### src/rtl/i2c_wb_fifo_bridge_pkg.sv
// ---------------------------------------------------------------------------
// i2c_wb_fifo_bridge_pkg
//  Shared definitions for the Wishbone <-> i2c byte-engine FIFO bridge:
//  register offsets, CTRL / STATUS / IRQ_EN bit positions and a helper that
//  classifies read-only registers.
// ---------------------------------------------------------------------------
package i2c_wb_fifo_bridge_pkg;

  // Register offsets (wb_adr_i[2:0])
  typedef enum logic [2:0] {
    REG_CTRL    = 3'd0,
    REG_STATUS  = 3'd1,
    REG_TXDATA  = 3'd2,
    REG_RXDATA  = 3'd3,
    REG_IRQ_EN  = 3'd4,
    REG_RX_THR  = 3'd5,
    REG_LEVEL   = 3'd6,
    REG_IRQ_CLR = 3'd7
  } reg_addr_e;

  // CTRL bits
  localparam int CTRL_CORE_EN  = 0;
  localparam int CTRL_FLUSH_TX = 1;
  localparam int CTRL_FLUSH_RX = 2;

  // STATUS bits (IRQ_CLR reuses the ovf positions)
  localparam int ST_TX_FULL  = 0;
  localparam int ST_TX_EMPTY = 1;
  localparam int ST_RX_FULL  = 2;
  localparam int ST_RX_EMPTY = 3;
  localparam int ST_TX_OVF   = 4;
  localparam int ST_RX_OVF   = 5;
  localparam int ST_IRQ      = 6;

  // IRQ_EN bits
  localparam int IRQ_RX_THR   = 0;
  localparam int IRQ_TX_EMPTY = 1;
  localparam int IRQ_OVF      = 2;

  function automatic logic is_ro_reg(reg_addr_e a);
    return (a == REG_STATUS) || (a == REG_RXDATA) || (a == REG_LEVEL);
  endfunction

endpackage

### src/rtl/i2c_sync_fifo.sv
// ---------------------------------------------------------------------------
// i2c_sync_fifo
//  Single-clock byte FIFO with first-word-fall-through head output.
//  A push is accepted when not full, or when a pop happens in the same cycle.
//  Flush empties the FIFO on the next edge and overrides push/pop.
// Ports:
//  clk, rst_n   clock, asynchronous active-low reset
//  push/push_data, pop, flush   control
//  head_data    entry at read pointer (undefined when empty)
//  full, empty, count           status
//  ovf          push refused because full (single-cycle, combinational)
// ---------------------------------------------------------------------------
module i2c_sync_fifo #(
  parameter int DW    = 8,
  parameter int DEPTH = 8
) (
  input  logic                       clk,
  input  logic                       rst_n,
  input  logic                       push,
  input  logic [DW-1:0]              push_data,
  input  logic                       pop,
  input  logic                       flush,
  output logic [DW-1:0]              head_data,
  output logic                       full,
  output logic                       empty,
  output logic [$clog2(DEPTH):0]     count,
  output logic                       ovf
);

  localparam int AW    = $clog2(DEPTH);
  localparam int CNT_W = AW + 1;

  logic [DW-1:0]    mem [DEPTH];
  logic [AW-1:0]    wr_ptr, rd_ptr;
  logic [CNT_W-1:0] count_q;
  logic             pop_ok, push_ok;

  assign empty   = (count_q == '0);
  assign full    = (count_q == CNT_W'(DEPTH));
  assign pop_ok  = pop & ~empty;
  assign push_ok = push & (~full | pop_ok);
  assign ovf     = push & ~push_ok & ~flush;

  assign count     = count_q;
  assign head_data = mem[rd_ptr];

  // NOTE: the storage array has no reset; pointers and count define validity,
  // so resetting the data would only cost flops and reset routing.
  always_ff @(posedge clk) begin
    if (push_ok && !flush) mem[wr_ptr] <= push_data;
  end

  // Pointers wrap naturally because DEPTH is a power of two.
  always_ff @(posedge clk or negedge rst_n) begin
    if (!rst_n) begin
      wr_ptr  <= '0;
      rd_ptr  <= '0;
      count_q <= '0;
    end else if (flush) begin
      wr_ptr  <= '0;
      rd_ptr  <= '0;
      count_q <= '0;
    end else begin
      if (push_ok) wr_ptr <= wr_ptr + 1'b1;
      if (pop_ok)  rd_ptr <= rd_ptr + 1'b1;
      case ({push_ok, pop_ok})
        2'b10:   count_q <= count_q + 1'b1;
        2'b01:   count_q <= count_q - 1'b1;
        default: count_q <= count_q;
      endcase
    end
  end

endmodule

### src/rtl/i2c_wb_fifo_bridge.sv
// ---------------------------------------------------------------------------
// i2c_wb_fifo_bridge
//  Wishbone slave register bank with TX/RX byte FIFOs in front of an i2c byte
//  engine. Sticky overflow flags and a registered, masked interrupt.
//  Optional macro I2C_WB_ERR_EN: illegal accesses (addr>7, write to a
//  read-only register, read of TXDATA) answer with wb_err_o and have no side
//  effects. Without it they are acked, writes ignored, reads return 0.
// Ports:
//  wb_clk_i, wb_rst_i (async, active-low)
//  wb_adr_i/dat_i/dat_o/we_i/stb_i/cyc_i/ack_o/err_o   Wishbone slave
//  irq_o        interrupt to processor
//  core_en_o    engine enable
//  tx_data_o/tx_valid_o/tx_ready_i   TX byte stream to the engine
//  rx_data_i/rx_valid_i              RX byte push from the engine
// Bus timing: ack rises one cycle after stb&cyc; the access takes effect on
// the edge that ends the ack cycle, and wb_dat_o is valid during ack.
// ---------------------------------------------------------------------------
module i2c_wb_fifo_bridge
  import i2c_wb_fifo_bridge_pkg::*;
#(
  parameter int ADDR_W     = 8,
  parameter int DW         = 8,
  parameter int FIFO_DEPTH = 8
) (
  input  logic              wb_clk_i,
  input  logic              wb_rst_i,
  input  logic [ADDR_W-1:0] wb_adr_i,
  input  logic [DW-1:0]     wb_dat_i,
  output logic [DW-1:0]     wb_dat_o,
  input  logic              wb_we_i,
  input  logic              wb_stb_i,
  input  logic              wb_cyc_i,
  output logic              wb_ack_o,
  output logic              wb_err_o,
  output logic              irq_o,
  output logic              core_en_o,
  output logic [DW-1:0]     tx_data_o,
  output logic              tx_valid_o,
  input  logic              tx_ready_i,
  input  logic [DW-1:0]     rx_data_i,
  input  logic              rx_valid_i
);

  localparam int CNT_W = $clog2(FIFO_DEPTH) + 1;

  logic             ack_q, err_q;
  logic             core_en_q, tx_ovf_q, rx_ovf_q, irq_q;
  logic [2:0]       irq_en_q;
  logic [CNT_W-1:0] rx_thr_q;

  logic [DW-1:0]    tx_head, rx_head;
  logic             tx_full, tx_empty, rx_full, rx_empty;
  logic [CNT_W-1:0] tx_cnt, rx_cnt;
  logic             tx_ovf_set, rx_ovf_set;

  // ---------------- bus decode ----------------
  reg_addr_e reg_sel;
  logic      adr_hi, req, acc, wr, rd;

  assign reg_sel = reg_addr_e'(wb_adr_i[2:0]);
  assign adr_hi  = |wb_adr_i[ADDR_W-1:3];
  assign req     = wb_stb_i & wb_cyc_i & ~ack_q & ~err_q;
  // Side effects happen at the end of the ack cycle, while the master still
  // holds address and data.
  assign acc     = ack_q & wb_stb_i & wb_cyc_i;
  assign wr      = acc & wb_we_i & ~adr_hi;
  assign rd      = acc & ~wb_we_i & ~adr_hi;

`ifdef I2C_WB_ERR_EN
  logic bad;
  assign bad = adr_hi
             | ( wb_we_i & is_ro_reg(reg_sel))
             | (~wb_we_i & (reg_sel == REG_TXDATA));

  always_ff @(posedge wb_clk_i or negedge wb_rst_i) begin
    if (!wb_rst_i) begin
      ack_q <= 1'b0;
      err_q <= 1'b0;
    end else begin
      ack_q <= req & ~bad;
      err_q <= req & bad;
    end
  end
`else
  assign err_q = 1'b0;

  always_ff @(posedge wb_clk_i or negedge wb_rst_i) begin
    if (!wb_rst_i) ack_q <= 1'b0;
    else           ack_q <= req;
  end
`endif

  assign wb_ack_o = ack_q;
  assign wb_err_o = err_q;

  // ---------------- FIFO control ----------------
  logic wr_ctrl, wr_tx, wr_clr, rd_rx;
  logic tx_push, tx_pop, tx_flush, rx_push, rx_pop, rx_flush;

  assign wr_ctrl = wr & (reg_sel == REG_CTRL);
  assign wr_tx   = wr & (reg_sel == REG_TXDATA);
  assign wr_clr  = wr & (reg_sel == REG_IRQ_CLR);
  assign rd_rx   = rd & (reg_sel == REG_RXDATA);

  // A disabled core keeps both FIFOs flushed.
  assign tx_flush = (wr_ctrl & wb_dat_i[CTRL_FLUSH_TX]) | ~core_en_q;
  assign rx_flush = (wr_ctrl & wb_dat_i[CTRL_FLUSH_RX]) | ~core_en_q;
  assign tx_push  = wr_tx & core_en_q;
  assign tx_pop   = tx_valid_o & tx_ready_i;
  assign rx_push  = rx_valid_i & core_en_q;
  assign rx_pop   = rd_rx;

  i2c_sync_fifo #(.DW(DW), .DEPTH(FIFO_DEPTH)) u_tx_fifo (
    .clk       (wb_clk_i),
    .rst_n     (wb_rst_i),
    .push      (tx_push),
    .push_data (wb_dat_i),
    .pop       (tx_pop),
    .flush     (tx_flush),
    .head_data (tx_head),
    .full      (tx_full),
    .empty     (tx_empty),
    .count     (tx_cnt),
    .ovf       (tx_ovf_set)
  );

  i2c_sync_fifo #(.DW(DW), .DEPTH(FIFO_DEPTH)) u_rx_fifo (
    .clk       (wb_clk_i),
    .rst_n     (wb_rst_i),
    .push      (rx_push),
    .push_data (rx_data_i),
    .pop       (rx_pop),
    .flush     (rx_flush),
    .head_data (rx_head),
    .full      (rx_full),
    .empty     (rx_empty),
    .count     (rx_cnt),
    .ovf       (rx_ovf_set)
  );

  assign core_en_o  = core_en_q;
  assign tx_valid_o = ~tx_empty & core_en_q;
  // Gate the head so the uninitialised storage never reaches the pins.
  assign tx_data_o  = tx_empty ? '0 : tx_head;

  // ---------------- registers ----------------
  logic [2:0] irq_src;

  always_comb begin
    irq_src               = '0;
    irq_src[IRQ_RX_THR]   = (rx_cnt >= rx_thr_q) && (rx_cnt != '0);
    irq_src[IRQ_TX_EMPTY] = tx_empty;
    irq_src[IRQ_OVF]      = tx_ovf_q | rx_ovf_q;
  end

  // NOTE: state registers use non-blocking assignments only; later
  // assignments in the block deliberately override earlier ones.
  always_ff @(posedge wb_clk_i or negedge wb_rst_i) begin
    if (!wb_rst_i) begin
      core_en_q <= 1'b0;
      irq_en_q  <= '0;
      rx_thr_q  <= '0;
      tx_ovf_q  <= 1'b0;
      rx_ovf_q  <= 1'b0;
      irq_q     <= 1'b0;
    end else begin
      if (wr_ctrl) core_en_q <= wb_dat_i[CTRL_CORE_EN];
      if (wr && reg_sel == REG_IRQ_EN) irq_en_q <= wb_dat_i[2:0];
      if (wr && reg_sel == REG_RX_THR) rx_thr_q <= wb_dat_i[CNT_W-1:0];
      // Clear first, set last: a same-cycle set wins.
      if (wr_clr && wb_dat_i[ST_TX_OVF]) tx_ovf_q <= 1'b0;
      if (wr_clr && wb_dat_i[ST_RX_OVF]) rx_ovf_q <= 1'b0;
      if (tx_ovf_set) tx_ovf_q <= 1'b1;
      if (rx_ovf_set) rx_ovf_q <= 1'b1;
      irq_q <= |(irq_en_q & irq_src);
    end
  end

  assign irq_o = irq_q;

  // ---------------- read mux ----------------
  logic [DW-1:0] rdata;

  // NOTE: every combinational output gets a default first so no path infers
  // a latch.
  always_comb begin
    rdata = '0;
    case (reg_sel)
      REG_CTRL:   rdata[CTRL_CORE_EN] = core_en_q;
      REG_STATUS: begin
        rdata[ST_TX_FULL]  = tx_full;
        rdata[ST_TX_EMPTY] = tx_empty;
        rdata[ST_RX_FULL]  = rx_full;
        rdata[ST_RX_EMPTY] = rx_empty;
        rdata[ST_TX_OVF]   = tx_ovf_q;
        rdata[ST_RX_OVF]   = rx_ovf_q;
        rdata[ST_IRQ]      = irq_q;
      end
      REG_RXDATA: rdata = rx_empty ? '0 : rx_head;
      REG_IRQ_EN: rdata[2:0] = irq_en_q;
      REG_RX_THR: rdata[CNT_W-1:0] = rx_thr_q;
      REG_LEVEL:  rdata[7:0] = {4'(tx_cnt), 4'(rx_cnt)};
      default:    rdata = '0;
    endcase
  end

  assign wb_dat_o = (ack_q && !adr_hi) ? rdata : '0;

endmodule

### config.mk
export PLATFORM = ihp-sg13g2
export DESIGN_NAME = i2c_wb_fifo_bridge
export DESIGN_NICKNAME = d
export VERILOG_FILES = /design/src/rtl/i2c_wb_fifo_bridge_pkg.sv /design/src/rtl/i2c_sync_fifo.sv /design/src/rtl/i2c_wb_fifo_bridge.sv
export SDC_FILE = /design/constraint.sdc
export NUM_CORES = 1
export LEC_CHECK = 0
export BUFFER_PORTS_ARGS = -buffer_cell sg13g2_buf_2
export CAP_MARGIN = 40
export CORE_MARGIN = 30
export CORE_UTILIZATION = 40
export DETAILED_ROUTE_END_ITERATION = 7
export GPL_TIMING_DRIVEN = 0
export HOLD_SLACK_MARGIN = 0.05
export SLEW_MARGIN = 20
export SYNTH_ARGS = -nofsm -noshare
export SYNTH_HDL_FRONTEND = slang
export SYNTH_SLANG_ARGS = --single-unit
### constraint.sdc
create_clock -name wb_clk_i -period 1.6 [get_ports wb_clk_i]
set_clock_uncertainty 0.15 [all_clocks]
set_input_delay 0.08 -clock wb_clk_i [delete_from_list [all_inputs] [get_ports wb_clk_i]]
set_output_delay 0.08 -clock wb_clk_i [all_outputs]
set_load 0.02 [all_outputs]
Word level (Yosys, flattened, before mapping):

Memory sizes are Yosys's and may differ from the RTL's.
Index checks and enable logic that the tools add are counted.

* $lt $le $gt $ge: 1
* eq/ne operators: 13
* bitwise gates (word level): 44
* add/subtract/negate cells: 8
* muxes and demuxes: 28
* reduce and logical (&&, ||, !) cells: 25

Operators by type and width (number)
* bitwise AND 1 bit: 26
* 2-to-1 mux 3 bit: 8
* 2-to-1 mux 8 bit: 3
* case mux 4 bit (2 select lines): 2
* adder 3 x 1 -> 3 bit, second input constant: 4
* == test 3 bit, second input constant: 4
* NOT 1 bit: 12
* nonzero test 2 bit: 6
* case mux 2 bit (5 select lines): 1
* case mux 3 bit (3 select lines): 1
* adder 4 x 1 -> 4 bit, second input constant: 2
* == test 4 bit, second input constant: 2
* logical AND 1 bit: 8
* zero test 4 bit: 2
* 2-to-1 mux 1 bit: 8
* 2-to-1 mux 4 bit: 2
* subtractor 4 x 1 -> 4 bit, second input constant: 2
* == test 3 x 2 -> 1 bit, second input constant: 2
* case mux 1 bit (6 select lines): 1
* nonzero test 3 bit: 2
* bitwise OR 1 bit: 5
* OR reduction 5 bit: 1
* == test 2 x 1 -> 1 bit, second input constant: 2
* == test 2 bit, second input constant: 2
* 9 further kinds: 11

* output and inout bits: 21
* memory bits (writable): 128
* input port bits: 31
* memories: 2
* logic and storage cells: 134
* register bits after elaboration: 32

Memories
* u_rx_fifo.mem: depth 8, bits a word 8, rd ports 1, clocked after Yosys merged registers in 0, write ports 1, RTL line i2c_sync_fifo.sv:33 `logic [DW-1:0] mem [DEPTH];`
* u_tx_fifo.mem: depth 8, bits a word 8, rd ports 1, clocked after Yosys merged registers in 0, write ports 1, RTL line i2c_sync_fifo.sv:33

Longest topological paths before layout:

Gate-level depths: netlist of the first run.

* depth in word-level cells: 12
* mapped depth: 9
* depth with buffers taken out: 5

Modules after synthesis:

Synthesis of the first run repeated with hierarchy kept, for this count alone.

* cells, all modules: 632
* area, all modules: 14874.1 sq um

By module, submodules not included
* i2c_sync_fifo (u_tx_fifo): cells an instance 253, times used 1, area each 6559.1 sq um
* i2c_sync_fifo (u_rx_fifo): cells an instance 251, times used 1, area each 6504.6 sq um
* i2c_wb_fifo_bridge: cells an instance 128, times used 1, area each 1810.4 sq um

Least setup slack after synthesis of the first run:

No wires, ideal clock.

* path kind: register -> register
* start point: register ack_q, in the netlist wb_ack_o
* end point: memory u_rx_fifo.mem[3][0]
* arrival: 1187 ps
* cell stages (with the launch flop): 9
* path slack: 145 ps
* path buffers: 3
* required time: 1332 ps
* cells stage by stage: dfrbpq_1 -> nand2b_1 -> or4_1 -> buf_4 -> nand2_2 -> buf_8 -> nand4_1 -> buf_4 -> mux2_1

* longest elaborated chain between the ends: 11
* elaborated cells on any way between the ends: 17
* classes of those cells: mux (2); bitwise (13); reduce/logical (2)

Ends and longest elaborated chain
* start, declared: RTL line i2c_wb_fifo_bridge.sv:46 `logic ack_q, err_q;`
* start signal, assigned: RTL line i2c_wb_fifo_bridge.sv:89 `else ack_q <= req;`
* bitwise AND 1 bit * (2 in series): RTL line i2c_wb_fifo_bridge.sv:65 `assign acc = ack_q & wb_stb_i & wb_cyc_i;`
* bitwise AND 1 bit, on equally long branches (2 in series): RTL line i2c_wb_fifo_bridge.sv:67, i2c_wb_fifo_bridge.sv:66
* bitwise AND 1 bit, on equally long branches: RTL line i2c_wb_fifo_bridge.sv:103, i2c_wb_fifo_bridge.sv:100
* bitwise AND 1 bit, on equally long branches: RTL line i2c_sync_fifo.sv:40, i2c_wb_fifo_bridge.sv:107
* bitwise OR 1 bit, on equally long branches: RTL line i2c_sync_fifo.sv:41, i2c_wb_fifo_bridge.sv:107
* bitwise AND 1 bit or zero test 1 bit (tied branches): RTL line i2c_sync_fifo.sv:41, i2c_sync_fifo.sv:50
* logical AND 1 bit *: RTL line i2c_sync_fifo.sv:50 `if (push_ok && !flush) mem[wr_ptr] <= push_data;`
* 2-to-1 mux 1 bit *: RTL line i2c_sync_fifo.sv:50
* 2-to-1 mux 1 bit (not written as such) *: RTL line i2c_sync_fifo.sv:50
* end, declared: RTL line i2c_sync_fifo.sv:33

Mark *: on every way between the ends. The rest lies on a longest branch, timed or not.

Worst setup path after layout of the first run:

* start point: register u_rx_fifo.rd_ptr[0]
* end point: output port wb_dat_o[3]

* longest elaborated chain between the ends: 4

Ends and longest elaborated chain
* start, declared: RTL line i2c_sync_fifo.sv:34 `logic [AW-1:0] wr_ptr, rd_ptr;`
* start signal, assigned: RTL line i2c_sync_fifo.sv:65 `if (pop_ok) rd_ptr <= rd_ptr + 1'b1;`
* memory read (8 x 8 bit)
* 2-to-1 mux 8 bit: RTL line i2c_wb_fifo_bridge.sv:199 `REG_RXDATA: rdata = rx_empty ? '0 : rx_head;`
* case mux 1 bit (4 select lines): RTL line i2c_wb_fifo_bridge.sv:188 `case (reg_sel)`
* 2-to-1 mux 8 bit: RTL line i2c_wb_fifo_bridge.sv:207 `assign wb_dat_o = (ack_q && !adr_hi) ? rdata : '0;`
* end, declared: RTL line i2c_wb_fifo_bridge.sv:29 `output logic [DW-1:0] wb_dat_o,`

Every way passes these cells.

==> results of run 1 <==
-- registers in the layout, summed over array words and instances (netlist names), 3 cells and up --
register	flops
u_tx_fifo.mem	64
u_rx_fifo.wr_ptr	3
u_tx_fifo.count	4
u_rx_fifo.mem	64
u_tx_fifo.wr_ptr	3
rx_thr_q	4
irq_en_q	3
u_rx_fifo.rd_ptr	3
u_rx_fifo.count	4
u_tx_fifo.rd_ptr	3
-- how the worst min path moves through the flow --
| stage | endpoint | from | slack, ns |
|---|---|---|---|
| detailed placement | wb_ack_o | wb_ack_o | 0.13 |
| CTS | u_tx_fifo.wr_ptr[1] | wb_adr_i[4] | 0.05 |
| global route | u_tx_fifo.wr_ptr[1] | wb_adr_i[4] | 0.06 |
| global placement | wb_ack_o | wb_ack_o | 0.11 |
| floorplan | core_en_o | wb_rst_i | 0.03 |
| finish | u_tx_fifo.wr_ptr[1] | wb_adr_i[4] | 0.06 |
-- power by group through the flow --
stage               registers [mW]  logic (mW)  clock network, mW
floorplan                     5.48      0.0940                  0
global placement              5.47       0.146                  0
detailed placement            5.47       0.155                  0
CTS                           5.43       0.197               4.34
global route                  5.43       0.228               4.53
finish                        5.43       0.205               4.31
-- Yosys cell counts, drive strengths merged --
master / instances
xor2: 5
dfrbpq: 160
nand3: 16
o21ai: 21
tielo: 1
nand4: 18
mux2: 146
nor2b: 5
nor2: 30
or3: 1
and2: 7
a22oi: 11
or4: 3
a21oi: 24
a21o: 2
nor4: 9
nor3: 17
nand2b: 16
tiehi: 1
buf: 72
mux4: 32
nand3b: 5
and3: 8
or2: 4
xnor2: 7
inv: 18
and4: 3
nand2: 30
-- area by class of cell --
type | count | area, um2 | share of cell area
sequential | 160 | 7850 | 0.408
multi-input combinational | 420 | 6320 | 0.329
timing repair buffer | 134 | 1820 | 0.0944
clock buffer | 49 | 1500 | 0.0782
tie | 129 | 936 | 0.0487
buffer | 61 | 717 | 0.0372
inverter | 18 | 98.0 | 0.00509
-- worst max-delay path, delay by kind of cell (launching register included) --
family                 cells  cell delay (ns)
AO/OA/AOI/OAI              1             0.06
buffers and inverters      4             0.35
AND/OR/NAND/NOR            1             0.04
multiplexers               2             0.36
flip-flops                 1             0.21
-- routing by layer --
metal | wire, um | up-vias | GRT usage
Metal3 | 12100 | 165 | 0.0914
Metal2 | 15900 | 2680 | 0.157
Metal5 | 0 | - | 0
Metal4 | 1320 | 0 | 0.00147
Metal1 | - | 3050 | -
-- what timing repair did --
| action | CTS | global route |
|---|---|---|
| setup endpoints to repair | 162 | 152 |
| setup buffers | 20 | 17 |
| endpoints found under the hold margin | 150 | 0 |
| hold buffers | 27 | 0 |
| resized for setup | 89 | 25 |
| cloned | 0 | 0 |
| pin swaps | 15 | 12 |
-- cell families after synthesis --
kind of cell              count (synthesis)  share of synthesized area
buffers and inverters                    90                     0.0541
xor gates and xnor gates                 12                     0.0117
muxes                                   178                      0.260
AOI/OAI and AO/OA                        58                     0.0372
other                                     2                   0.000975
DFF                                     160                      0.527
and+or+nand+nor                         172                      0.110
-- metrics by stage --
step | cells | worst slack [ns]
5_1_grt | 971 | -0.130
3_5_place_dp | 869 | -0.503
4_1_cts | 960 | -0.106
2_1_floorplan | 799 | 0.145
3_3_place_gp | 834 | -0.0892
6_report | 971 | -0.0303
==> run_results.csv, run 1 <==
group,metric,value,unit
run_status,outcome,"finished, violations left",
run_status,violations,"max-fanout violations, negative setup slack",
pwr,total_power,9.95,mW
layout,final_cell_mix,"dfrbpq_1, mux2_1, tiehi",
timing,timing.fmax,0.613,GHz
detailed_routing,finalWirelength,29400,um
layout,num_antenna_cells,0,
detailed_routing,postRouteAntennaNets,0,
timing,fin_setup_tns,-0.112,ns
placement,dp_hpwl,20800,um
critical_path,cp-startpoint,"u_rx_fifo.rd_ptr[0]",
pwr,seq_power_share,0.546,
pwr,p_leak,1230,nW
synthesis,ys_types,36,
critical_path,slowest_stage,"mux4_1",
critical_path,crit_path_start_kind,"flop",
timing,slew_headroom,0.862,
floorplanning,dieArea,0.0640,mm2
critical_path,critical_path_class,"reg -> out",
synthesis,ys_warn_count,1,
detailed_routing,drc,0,
detailed_routing,first_pass_iters,4,
timing,hold_slack,0.0577,ns
floorplanning,io_pins,52,
detailed_routing,drtIter0Drc,248,
critical_path,cp_cell_sequence,"buf_16 -> buf_16 -> buf_16 -> mux4_1 -> mux2_1 -> nand2_2 -> o21ai_1 -> buf_2",
critical_path,r2r-start,"wb_ack_o",
placement,io_buffers,35,
timing,rsz0062_at_grt,"yes",
global_route,grt_max_degree,17,
timing,setup_ws,-0.0303,ns
synthesis,yosys-top-cells-area,"dfrbpq_1, mux2_1, mux4_1",
synthesis,syn_area,0.0149,mm2
critical_path,cp.arrival,1.40,ns
floorplanning,coreArea,0.0364,mm2
critical_path,worst_path_most_repeated_cell,"buf_16",
timing,setup_violations,6,
pwr,p_comb_frac,0.021,
clocking,clk_pin_slew,0.03,ns
critical_path,r2r_setup_slack,0.07,ns
floorplanning,die_height,253,um
global_route,first_global_vias,6127,
min_path,hp-class,"in -> reg",
floorplanning,fp.dieW,253,um
synthesis,yosys.area.top_type,"dfrbpq_1",
job,max_cap_viol_count,0,
layout,syn_to_final_growth,29.3,%
layout,finish.utilization,0.529,
global_route,gr-total-overflow,0,
layout,final_nets,1004,
synthesis,syn_area_per_cell,22.2,um2
pwr,power.share.clock,0.433,
critical_path,critPathMaxFanout,6,
detailed_routing,vias,5895,
pwr,power.switching,1.47,mW
timing,final_hold_viol_count,0,
synthesis,ys_ff_latch,160,
clocking,cts_tree,"built",
clocking,cts_num_sinks,160,
floorplanning,num_tap_cells,0,
critical_path,worstRegToRegCells,10,
timing,tightest_slew,0.346,ns
clocking,cts_buffers,49,
clocking,root_buffer,"buf_8",
pwr,netSwitchingFraction,0.148,
critical_path,crit_path_end,"wb_dat_o[3]",
layout,n_fill_cell,1861,
floorplanning,start_util,0.409,
layout,final_common_cell,"dfrbpq_1",
synthesis,syn-instance-count,672,
global_route,antenna_found_initial,0,
critical_path,crit_path_max_incr_delay,0.22,ns
clocking,h-tree-depth,5,
timing,min_period,1.63,ns
detailed_routing,wl_per_cell,30.2,um
placement,post_dp_cell_area,0.0164,mm2
floorplanning,fp-row-count,50,
placement,gp_congestion,0.490,
layout,design_area,0.0192,mm2
critical_path,reg2reg_to,"u_rx_fifo.mem[3][5]",
pwr,intPower,8.47,mW
timing,drv_fanout,1,
pwr,powerDensity,517,mW/mm2
critical_path,crit_path_end_kind,"output port",
synthesis,synth_top_area_share,0.527,
timing,drv_slew,0,
layout,drive_above_1_share,0.186,
synthesis,ys_seq_area_frac,0.527,
pwr,max-vdd-ir-drop,0.0129,V
global_route,grt_pass1_wl,44400,um
clocking,cts_max_path_buffers,3,
clocking,insertion_delay,0.37,ns
global_route,grt_use_total,0.0606,
timing,min_period_over_period,1.02,
min_path,whs_path_depth,7,
detailed_routing,drt-vias-per-instance,6.07,
critical_path,required,1.37,ns
Power figures use the tool's default switching activity.
==> inputs of run 2 (changes only) <==
Settings changed: SLEW_MARGIN 20 to 0, SYNTH_HIERARCHICAL set to 1.
Clock period 1.6 ns to 1.8 ns, I/O delays scaled along.
==> run_results.csv, run 2 <==
group,metric,value,unit
run_status,outcome,"finished, violations left",
run_status,violations,"max-fanout violations, negative setup slack",
timing,hold_slack,0.154,ns
pwr,p_leak,1200,nW
critical_path,critical_path_class,"reg -> out",
pwr,powerDensity,447,mW/mm2
placement,gp_congestion,0.477,
timing,setup_ws,-0.116,ns
synthesis,syn-instance-count,632,
floorplanning,fp.dieW,253,um
timing,rsz0062_at_grt,"yes",
clocking,cts_tree,"built",
synthesis,syn_area,0.0149,mm2
global_route,grt_use_total,0.0614,
critical_path,crit_path_start_kind,"flop",
global_route,first_global_vias,6228,
timing,drv_slew,0,
critical_path,cp.arrival,1.68,ns
synthesis,ys_seq_area_frac,0.527,
layout,multi_input_area,0.00639,mm2
floorplanning,fp-row-count,50,
layout,num_antenna_cells,0,
timing,timing.fmax,0.522,GHz
layout,final_nets,1021,
clocking,insertion_delay,0.38,ns
job,max_cap_viol_count,0,
clocking,clk_pin_slew,0.03,ns
floorplanning,die_height,253,um
global_route,gr-total-overflow,0,
detailed_routing,drc,0,
timing,slew_headroom,0.874,
clocking,root_buffer,"buf_8",
global_route,grt_max_degree,17,
clocking,cts_max_path_buffers,3,
synthesis,yosys.area.top_type,"dfrbpq_1",
layout,reg_top3,"u_rx_fifo/mem (64), u_tx_fifo/mem (64)",
detailed_routing,drtIter0Drc,204,
layout,register_area,0.00785,mm2
floorplanning,num_tap_cells,0,
layout,final_cell_mix,"mux2_1, dfrbpq_1, tiehi",
pwr,max-vdd-ir-drop,0.00763,V
synthesis,ys.flop_type,"dfrbpq_1",
clocking,cts_buffers,49,
detailed_routing,first_pass_iters,4,
global_route,grt_pass1_wl,45200,um
detailed_routing,postRouteAntennaNets,0,
critical_path,critPathMaxFanout,5,
timing,min_period,1.92,ns
detailed_routing,vias,5797,
synthesis,ys_types,40,
floorplanning,start_util,0.409,
synthesis,ys_ff_latch,160,
min_path,hp-class,"in -> reg",
timing,final_hold_viol_count,0,
floorplanning,io_pins,52,
layout,n_fill_cell,1856,
synthesis,synth_top_area_share,0.527,
layout,finish.utilization,0.542,
layout,syn_to_final_growth,32.5,%
placement,dp_hpwl,20600,um
synthesis,ys_warn_count,5,
floorplanning,coreArea,0.0364,mm2
detailed_routing,wl_per_cell,30.3,um
synthesis,yosys-top-cells-area,"dfrbpq_1, mux2_1, mux4_1",
detailed_routing,finalWirelength,29900,um
layout,drive_above_1_share,0.209,
global_route,antenna_found_initial,0,
timing,min_period_over_period,1.06,
timing,setup_violations,7,
synthesis,synth.most_common_cell,"dfrbpq_1",
floorplanning,dieArea,0.0639,mm2
clocking,h-tree-depth,5,
synthesis,syn_area_per_cell,23.5,um2
timing,drv_fanout,1,
timing,tightest_slew,0.316,ns
detailed_routing,drt-vias-per-instance,5.87,
clocking,cts_num_sinks,160,
placement,io_buffers,49,
synthesis,yosys-top-cells-count,"dfrbpq_1, mux2_1, mux4_1",
critical_path,crit_path_end_kind,"output port",
critical_path,required,1.56,ns
layout,final_common_cell,"mux2_1",
[run 2: layer usage]
metal | up-vias | routed length, um | track usage
Metal3 | 106 | 12900 | 0.0969
Metal2 | 2634 | 16300 | 0.155
Metal5 | - | 0 | 0
Metal1 | 3057 | - | -
Metal4 | 0 | 775 | 0
[run 2: worst max-delay path, cell delays in order (launching register included)]
cell and delay, ns:
dfrbpq_2 0.21, buf_16 0.08, buf_16 0.06, buf_16 0.07, buf_1 0.09, mux4_1 0.23
mux2_2 0.16, a22oi_1 0.08, nand2b_1 0.10, a21oi_2 0.10, buf_8 0.10
[run 2: cell families (layout without fill, tap and decap cells)]
| group | Yosys count | count (layout) | synth area share |
|---|---|---|---|
| flip-flops | 160 | 160 | 0.527 |
| AO/OA/AOI/OAI | 54 | 54 | 0.0371 |
| buffers and inverters | 61 | 291 | 0.0476 |
| XOR/XNOR | 9 | 9 | 0.00878 |
| other | 3 | 129 | 0.00146 |
| AND/OR/NAND/NOR | 155 | 155 | 0.102 |
| multiplexers | 190 | 190 | 0.276 |
[run 2: power by group]
group / internal (mW) / total (mW) / switching, mW
Sequential: 4.82 / 4.82 / 0.00103
Clock: 2.63 / 3.82 / 1.18
Combinational: 0.0686 / 0.175 / 0.106
[run 2: area by class of cell]
cell class / count / share of cell area
buffer: 36 / 0.0296
timing repair buffer: 187 / 0.118
inverter: 19 / 0.00534
tie: 129 / 0.0475
sequential: 160 / 0.398
multi-input combinational: 408 / 0.324
clock buffer: 49 / 0.0763
[run 2: final timing paths]
check                                         start                  end  slack, ns  depth (start not counted)
min in group asynchronous                  wb_rst_i   u_tx_fifo/count[3]       0.33                          3
worst max register to register             wb_ack_o  u_rx_fifo/mem[1][5]       0.01                         11
worst min-delay path                    wb_adr_i[2]   u_tx_fifo/count[3]       0.15                          6
worst max-delay path            u_rx_fifo/rd_ptr[0]          wb_dat_o[1]      -0.12                         10
worst min register to register  u_tx_fifo/mem[5][1]  u_tx_fifo/mem[5][1]       0.16                          1
max in group asynchronous                  wb_rst_i            core_en_o       0.80                          4
[run 2: what timing repair did]
item,CTS,global route
hold buffers,32,0
setup buffers,45,25
endpoints found under the hold margin,159,0
pin swaps,18,26
gates resized for setup,82,42
setup endpoints to repair,167,152
[run 2: per-stage QoR]
step | setup WS (ns) | std cells | TNS [ns] | power, mW | area, um2
after global placement | -0.388 | 807 | -45.09 | 4.98 | 16200
after CTS | -0.175 | 974 | -1.36 | 8.84 | 19500
after detailed placement | -0.776 | 851 | -80.43 | 4.99 | 16600
after global routing | -0.257 | 988 | -4.32 | 9.03 | 19700
final | -0.116 | 988 | -0.540 | 8.81 | 19700
after floorplan | 0.00153 | 758 | 0 | 4.91 | 15800
